`src/rtl/lockout_guard.sv`:
```
// ============================================================================
// Module      : lockout_guard
// Description : Gates enter/change pulses into the lock FSM, counts failed
//               attempts into a timed lockout and runs the auto-relock timer.
// Revision    : 1.0 - initial release
// ============================================================================
`default_nettype none

module lockout_guard #(
    parameter int MAX_FAILS   = 3,
    parameter int LOCK_CYCLES = 50000000,
    parameter int OPEN_CYCLES = 250000000,
    parameter int CNT_W       = 32
) (
    input  logic       clock,
    input  logic       reset,
    input  logic       enter_pulse,
    input  logic       change_pulse,
    input  logic       alarm_in,
    input  logic       open_in,
    output logic       enter_gated,
    output logic       change_gated,
    output logic       lockout,
    output logic       relock_req,
    output logic [3:0] fail_count
);

    typedef enum logic [1:0] {
        ST_ARMED   = 2'd0,
        ST_OPENED  = 2'd1,
        ST_LOCKOUT = 2'd2
    } state_t;

    localparam logic [3:0]       c_max_fails = 4'(MAX_FAILS);
    localparam logic [CNT_W-1:0] c_lock_load = CNT_W'(LOCK_CYCLES - 1);
    localparam logic [CNT_W-1:0] c_open_load = CNT_W'(OPEN_CYCLES - 1);

    state_t           r_state;
    state_t           w_state_nxt;
    logic [CNT_W-1:0] r_timer;
    logic [CNT_W-1:0] w_timer_nxt;
    logic [3:0]       r_fail_count;
    logic [3:0]       w_fail_nxt;
    logic [3:0]       w_fail_inc;
    logic             r_alarm_q;
    logic             r_open_q;
    logic             r_lockout;
    logic             r_relock_req;
    logic             w_relock_nxt;
    logic             w_alarm_rise;
    logic             w_open_rise;
    logic             w_timer_zero;

    assign w_alarm_rise = alarm_in & ~r_alarm_q;
    assign w_open_rise  = open_in & ~r_open_q;
    assign w_timer_zero = (r_timer == '0);
    assign w_fail_inc   = (r_fail_count >= c_max_fails) ? r_fail_count
                                                        : r_fail_count + 4'd1;

    always_comb begin
        w_state_nxt  = r_state;
        w_timer_nxt  = r_timer;
        w_fail_nxt   = r_fail_count;
        w_relock_nxt = 1'b0;
        case (r_state)
            ST_ARMED: begin
                if (w_alarm_rise) begin
                    w_fail_nxt = w_fail_inc;
                    if (w_fail_inc == c_max_fails) begin
                        w_state_nxt = ST_LOCKOUT;
                        w_timer_nxt = c_lock_load;
                    end
                end else if (w_open_rise) begin
                    w_fail_nxt  = 4'd0;
                    w_state_nxt = ST_OPENED;
                    w_timer_nxt = c_open_load;
                end
            end
            ST_OPENED: begin
                // A failure that completes the count abandons the relock timer.
                if (w_alarm_rise && (w_fail_inc == c_max_fails)) begin
                    w_fail_nxt  = w_fail_inc;
                    w_state_nxt = ST_LOCKOUT;
                    w_timer_nxt = c_lock_load;
                end else begin
                    if (w_alarm_rise) begin
                        w_fail_nxt = w_fail_inc;
                    end
                    if (!open_in) begin
                        w_state_nxt = ST_ARMED;
                    end else if (w_timer_zero) begin
                        w_relock_nxt = 1'b1;
                        w_state_nxt  = ST_ARMED;
                    end else begin
                        w_timer_nxt = r_timer - 1'b1;
                    end
                end
            end
            ST_LOCKOUT: begin
                if (w_timer_zero) begin
                    w_state_nxt = ST_ARMED;
                    w_fail_nxt  = 4'd0;
                end else begin
                    w_timer_nxt = r_timer - 1'b1;
                end
            end
            default: begin
                w_state_nxt = ST_ARMED;
            end
        endcase
    end

    always_ff @(posedge clock or posedge reset) begin
        if (reset) begin
            r_state      <= ST_ARMED;
            r_timer      <= '0;
            r_fail_count <= 4'd0;
            r_alarm_q    <= 1'b0;
            r_open_q     <= 1'b0;
            r_lockout    <= 1'b0;
            r_relock_req <= 1'b0;
        end else begin
            r_state      <= w_state_nxt;
            r_timer      <= w_timer_nxt;
            r_fail_count <= w_fail_nxt;
            r_alarm_q    <= alarm_in;
            r_open_q     <= open_in;
            r_lockout    <= (w_state_nxt == ST_LOCKOUT);
            r_relock_req <= w_relock_nxt;
        end
    end

    // Pulses on the entry edge still pass; reset blocks them immediately.
    assign enter_gated  = enter_pulse  & (r_state != ST_LOCKOUT) & ~reset;
    assign change_gated = change_pulse & (r_state != ST_LOCKOUT) & ~reset;
    assign lockout      = r_lockout;
    assign relock_req   = r_relock_req;
    assign fail_count   = r_fail_count;

endmodule

`default_nettype wire

```
`config.mk`:
```
export PLATFORM = asap7
export DESIGN_NAME = lockout_guard
export DESIGN_NICKNAME = d
export VERILOG_FILES = /design/src/rtl/lockout_guard.sv
export SDC_FILE = /design/constraint.sdc
export NUM_CORES = 1
export LEC_CHECK = 0
export BUFFER_PORTS_ARGS = -buffer_cell BUFx2_ASAP7_75t_R
export CORE_MARGIN = 2
export CORE_UTILIZATION = 36
export CORNER = TC
export CTS_CLUSTER_DIAMETER = 25
export DETAILED_ROUTE_END_ITERATION = 10
export HOLD_SLACK_MARGIN = 2.0
export PLACE_DENSITY = 0.63
export SLEW_MARGIN = 0
export SYNTH_ARGS = -nofsm -noshare
export SYNTH_HDL_FRONTEND = slang
export SYNTH_SLANG_ARGS = --single-unit
```
`constraint.sdc`:
```
# times in ps, capacitances in fF
create_clock -name clock -period 520 [get_ports clock]
set_input_delay 78 -clock clock [delete_from_list [all_inputs] [get_ports clock]]
set_output_delay 78 -clock clock [all_outputs]
set_load 5 [all_outputs]
```
==> results by group, run 1 <==
Critical path
  – CP Launch Type: flip-flop
  – Slowest CP cell: DFFASRHQNx1
  – WP data arrival: 401 ps
  – Reg2Reg Depth: 6
  – Required time of the critical path: 560 ps
  – Worst reg2reg path startpoint: lockout
  – CP cell instances: INVx2 > MAJx2 > AO22x2 > BUFx3 > AO32x1 > AND2x2
  – Worst setup path start: lockout
  – Crit. End Element: flip-flop
  – Setup Crit Path Kind: reg -> reg
  – Crit Path Max Fanout: 25
  – Worst stage delay on the critical path: 90 ps

Detailed routing
  – Drt wl/cell: 1.78 um
  – Post-Route WL: 659 um
  – Post-route ant nets: 0
  – Final routed DRC violation total: 0
  – Vias per cell: 6.60
  – DR iter-0 viols: 79
  – First-pass iteration count of the detailed router: 4
  – Vias: 2442

Clocking
  – CTS tree: done
  – Clock buffer count from CTS: 5
  – Hold-fix buffers, CTS: 0
  – Post-CTS setup buffer count: 0
  – Resized cells post-CTS: 0
  – Clock Latency Late Sink: 56 ps
  – # H-tree levels: 2
  – Clock sinks: 41
  – Clk root buf: BUFx2
  – Reg clk slew, reported paths: 39 ps
  – Max Buffers Root-to-Sink: 2

Floorplan
  – Core Area: 97.6 um^2
  – Rows: 36
  – Die Area: 199 um^2
  – Ports: 14
  – Die span in x: 14.1 um
  – Initial Util: 37.7%
  – Die Y: 14.1 um

Logic synthesis
  – Mapped Cells: 245
  – Cell variety after synth: 42
  – Top cell type by total area after synthesis: DFFASRHQNx1
  – Register area share after synthesis: 42.3%
  – Top cell type's share of synthesized area: 42.3%
  – Total number of yosys warnings: 1
  – Synthesized area per cell: 0.150 um^2
  – Mapped cell area: 36.8 um^2
  – Flops & latches, synth: 41
  – Synth area leaders: DFFASRHQNx1 (42%), AO21x1 (5.5%), AND2x2 (4.8%)

Layout
  – Share of layout cells above drive strength 1: 26.8%
  – Nets@finish: 303
  – Filler cells: 489
  – Antenna cells: 0
  – Highest-count cells in the layout ignoring fill and taps: DFFASRHQNx1 (41), TIEHIx1 (41), AO21x1 (23)
  – Area Growth Syn to Fin: 12.9%

Global route
  – Vias in the first global route: 2220
  – Largest net degree at the start of global routing: 42
  – First-pass GRT wire length: 1080 um
  – GRT Util Overall: 4.08%
  – GR Overflow Total: 0

STA
  – Final max-slew violation count: 0
  – Clk_skew: 5.53 ps
  – Final setup fails: 0
  – RSZ-0062 raised after global routing: false
  – Worst-Margin Slew: 133 ps
  – Setup TNS: 0 ps
  – Fmax achieved: 2770 MHz
  – Tmin final: 361 ps
  – Final Hold Viols: 0
  – Hold slack: 19.6 ps
  – Max-slew headroom: 58.4%
  – Setup ws final: 159 ps
  – Tcrit/Tclk final: 69.5%

Place
  – GPL Wtd Cong: 0.538
  – HPWL Detailed: 471 um
  – Port bufs: 13
  – Place WS: 156 ps

Run
  – Max Cap Viol: 0

Worst hold path
  – Worst hold path class: in -> reg
  – Hold Path Depth: 1
  – Hold wc startpoint: alarm_in

Outcome
  – Status: finished, final reports clean

Power and ir drop
  – Worst vdd ir: 0.870 mV
  – Static Leakage: 34.9 nW
  – Power Dens Cells: 3060 nW/um^2
==> metrics by stage <==
step	util, %	total power [mW]	cells	area (um^2)
3_5_place_dp	41.8	0.0796	362	40.8
3_3_place_gp	41.8	0.0795	362	40.8
4_1_cts	42.5	0.129	370	41.5
5_1_grt	42.5	0.132	370	41.5
2_1_floorplan	-	0.0782	285	38.5
6_report	42.5	0.127	370	41.5
==> flip-flops by register name, summed over array words and instances (netlist names) <==
name,count
r_timer,32
fail_count,4
lockout,1
r_alarm_q,1
r_open_q,1
r_state,1
relock_req,1
==> synth_stat cells (all sizes together) <==
| cell type | number |
|---|---|
| OA31 | 1 |
| BUF | 11 |
| NAND2 | 14 |
| AO22 | 2 |
| OA211 | 1 |
| AO31 | 1 |
| OR4 | 1 |
| AND5 | 10 |
| AOI21 | 11 |
| AO33 | 2 |
| AO21 | 23 |
| XOR2 | 4 |
| OR2 | 2 |
| OA21 | 7 |
| INV | 15 |
| MAJ | 1 |
| OAI22 | 3 |
| AND2 | 20 |
| OR3 | 2 |
| AOI22 | 1 |
| OAI21 | 15 |
| NAND3 | 2 |
| TIEHI | 1 |
| AND4 | 15 |
| AO32 | 2 |
| DFFASRHQN | 41 |
| NOR2 | 8 |
| XNOR2 | 5 |
| AOI211 | 1 |
| AND3 | 23 |
==> layer usage <==
layer	wire [um]	up-vias	track usage [%]
M2	277	1388	9.99
M1	-	941	-
M3	311	101	7.52
M4	63	12	1.70
M5	7	0	0.717
M6	0	0	0
M7	0	-	0
==> power breakdown <==
| group | switching [mW] | internal [mW] |
|---|---|---|
| Combinational | 0.00472 | 0.000910 |
| Sequential | 0.000102 | 0.0711 |
| Clock | 0.0324 | 0.0180 |
| Total | 0.0372 | 0.0900 |
==> logic make-up after synthesis <==
| family | after synthesis | synth area share (%) |
|---|---|---|
| AO/OA/AOI/OAI | 70 | 21.4 |
| XOR/XNOR | 9 | 4.08 |
| adder cells (fa/ha/maj) | 1 | 0.357 |
| buffers and inverters | 26 | 4.64 |
| flip-flops | 41 | 42.3 |
| other | 1 | 0.119 |
| AND/OR/NAND/NOR | 97 | 27.1 |
==> critical path, delay by kind of cell, from the launching register on <==
kind / cells / cell delay [ps]
and+or+nand+nor: 1 / 21
buffers and inverters: 2 / 90
adders and majority gates: 1 / 35
AOI/OAI and AO/OA: 2 / 98
DFF: 1 / 90
==> final timing paths <==
check / endpoint / slack [ps]
min in group asynchronous: r_timer[29] / 64
worst min register to register: r_timer[11] / 61
worst min-delay path: r_alarm_q / 20
worst max register to register: r_state[0] / 159
max in group asynchronous: r_timer[19] / 420
worst max-delay path: r_state[0] / 159
==> area by class of cell <==
type                    count  area [um^2]  share of cell area, %
clock buffers               6        0.539                   1.30
clock inverters             2        0.160                  0.386
inverters                  15        0.671                   1.62
multi-input cells         177         19.5                   47.0
flip-flops and latches     41         15.5                   37.4
well taps                  72         2.10                   5.06
tie cells                  41         1.79                   4.32
repair buffers             16         1.21                   2.91
Note: power is estimated with default switching activity, not from simulation.
==> inputs of run 2 (changes only) <==
--- a/config.mk
+++ b/config.mk
@@ -12,7 +12,7 @@
 export CTS_CLUSTER_DIAMETER = 25
 export DETAILED_ROUTE_END_ITERATION = 10
 export HOLD_SLACK_MARGIN = 2.0
-export PLACE_DENSITY = 0.63
+export PLACE_DENSITY = 0.65
 export SLEW_MARGIN = 0
 export SYNTH_ARGS = -nofsm -noshare
 export SYNTH_HDL_FRONTEND = slang
==> constraint.sdc (replaced) <==
# times in ps, capacitances in fF
create_clock -name clock -period 300 [get_ports clock]
set_input_delay 45 -clock clock [delete_from_list [all_inputs] [get_ports clock]]
set_output_delay 45 -clock clock [all_outputs]
set_load 5 [all_outputs]
==> results by group, run 2 (synthesized netlist as in run 1, its figures left out) <==
Clocking
  – Max Buffers Root-to-Sink: 2
  – CTS tree: done
  – Clock Latency Late Sink: 55 ps
  – Clock buffer count from CTS: 5
  – Reg clk slew, reported paths: 39 ps
  – Clk root buf: BUFx2
  – Clock sinks: 41
  – # H-tree levels: 2

Power and ir drop
  – Seq pwr share: 56.2%
  – Tot Pwr: 0.220 mW
  – Sw power: 0.0618 mW
  – Clock power share: 38.9%
  – Power Internal: 0.158 mW
  – Static Leakage: 48.3 nW
  – Logic pwr share: 4.9%
  – Power Dens Cells: 4620 nW/um^2
  – Fraction of power spent switching nets: 28.1%
  – Worst vdd ir: 1.98 mV

Critical path
  – Setup Crit Path Kind: reg -> reg
  – FF-to-FF setup slack: -0.02 ps
  – Crit. End Element: flip-flop
  – Crit Path Max Fanout: 7
  – Cell family with most CP delay: simple AND/OR/NAND/NOR gates
  – CP Launch Type: flip-flop
  – Slowest CP cell: DFFASRHQNx1
  – Required time of the critical path: 340 ps
  – Worst stage delay on the critical path: 83 ps
  – WP data arrival: 340 ps
  – CP cell instances: AND3x4 > AND3x2 > AOI211x1 > BUFx3 > AND5x2 > XNOR2x2 > AND2x2
  – Crit path buffers/inverters: 1

STA
  – RSZ-0062 raised after global routing: true
  – Fmax achieved: 3330 MHz
  – Final setup fails: 1
  – Final max-slew violation count: 0
  – Tmin final: 300 ps
  – Max-slew headroom: 59.2%
  – Setup ws final: -0.0186 ps
  – Setup TNS: -0.0186 ps
  – Final Hold Viols: 0
  – Clk_skew: 6.46 ps
  – Tcrit/Tclk final: 100%
  – Worst-Margin Slew: 131 ps
  – Hold slack: 5.45 ps

Worst hold path
  – Worst hold path class: in -> reg

Place
  – GPL Wtd Cong: 0.561
  – Port bufs: 13
  – HPWL Detailed: 543 um
  – Placed Cells: 403

Outcome
  – Status: finished with violations
  – Failing checks: negative setup slack

Global route
  – Largest net degree at the start of global routing: 42
  – GRT Util Overall: 4.69%
  – GR Overflow Total: 0
  – Vias in the first global route: 2542
  – First-pass GRT wire length: 1240 um

Layout
  – Share of layout cells above drive strength 1: 41.1%
  – Area Growth Syn to Fin: 29.3%
  – Most common cell after layout, fill and taps aside: BUFx3
  – Layout Cells excl Fill: 430
  – Nets@finish: 364
  – Antenna cells: 0
  – Highest-count cells in the layout ignoring fill and taps: BUFx3 (58), DFFASRHQNx1 (41), TIEHIx1 (41)
  – Max reg flops: 32
  – Most flop-heavy register: r_timer

Detailed routing
  – Drt wl/cell: 1.80 um
  – Vias: 2818
  – Post-route ant nets: 0
  – Vias per cell: 6.55
  – DR iter-0 viols: 78
  – Final routed DRC violation total: 0
  – First-pass iteration count of the detailed router: 3
  – Post-Route WL: 772 um

Floorplan
  – Die Y: 14.1 um
  – Die span in x: 14.1 um
  – Core Area: 97.6 um^2
  – Ports: 14
  – Die Area: 199 um^2
  – Rows: 36
  – Initial Util: 37.7%

Run
  – Max Cap Viol: 0
run 2: power by group through the flow:
| stage | logic [mW] | registers [mW] | clock network (mW) |
|---|---|---|---|
| 6_report | 0.0108 | 0.124 | 0.0856 |
| 5_1_grt | 0.0118 | 0.123 | 0.0922 |
| 4_1_cts | 0.0105 | 0.124 | 0.0872 |
| 3_5_place_dp | 0.0101 | 0.128 | 0 |
| 3_3_place_gp | 0.0100 | 0.128 | 0 |
| 2_1_floorplan | 0.00717 | 0.128 | 0 |
run 2: through the flow:
step | instance area (um^2) | setup WS (ps) | utilization, %
after floorplan | 38.7 | -0.565 | -
after global placement | 44.7 | -0.0300 | 45.8
after detailed placement | 44.7 | -1.08 | 45.8
after CTS | 46.4 | 0.196 | 47.5
after global routing | 47.6 | -6.76 | 48.7
final | 47.6 | -0.0186 | 48.7
run 2: final cells by class:
class / count / area (um^2)
tie cells: 41 / 1.79
inverters: 15 / 0.685
fillers: 502 / 50.1
repair buffers: 76 / 6.68
flip-flops and latches: 41 / 15.5
well taps: 72 / 2.10
clock buffers: 6 / 0.569
clock inverters: 1 / 0.0729
multi-input cells: 178 / 20.1
run 2: worst paths after layout:
path / endpoint / cells past startpoint / startpoint
hold reg to reg: r_timer[18] / 1 / r_timer[18]
min in group asynchronous: r_timer[27] / 3 / reset
max in group asynchronous: r_timer[16] / 3 / reset
hold / removal: r_open_q / 2 / open_in
setup reg to reg: r_timer[24] / 7 / r_timer[17]
setup / recovery: r_timer[24] / 7 / r_timer[17]
run 2: what timing repair did:
action                                  CTS  global route
hold endpoints to repair                  2             1
setup buffers                             7             9
hold buffers                              2             1
gates cloned                              1             0
resized for setup                         4             9
endpoints found under the setup margin   14            22
pin swaps                                 1             9
run 2: worst reg2reg max path, stage by stage (launching register included):
cell	delay, ps
DFFASRHQNx1	83
AND3x4	37
AND3x2	32
AOI211x1	22
BUFx3	30
AND5x2	34
XNOR2x2	29
AND2x2	19
run 2: layer usage:
metal | part of all wire (%) | wire length (um) | global-route usage, %
M2 | 39 | 303 | 11.3
M6 | 0 | 0 | 0
M4 | 8.8 | 68 | 1.48
M7 | 0 | 0 | 0
M5 | 1.6 | 12 | 0.758
M3 | 50 | 387 | 9.21
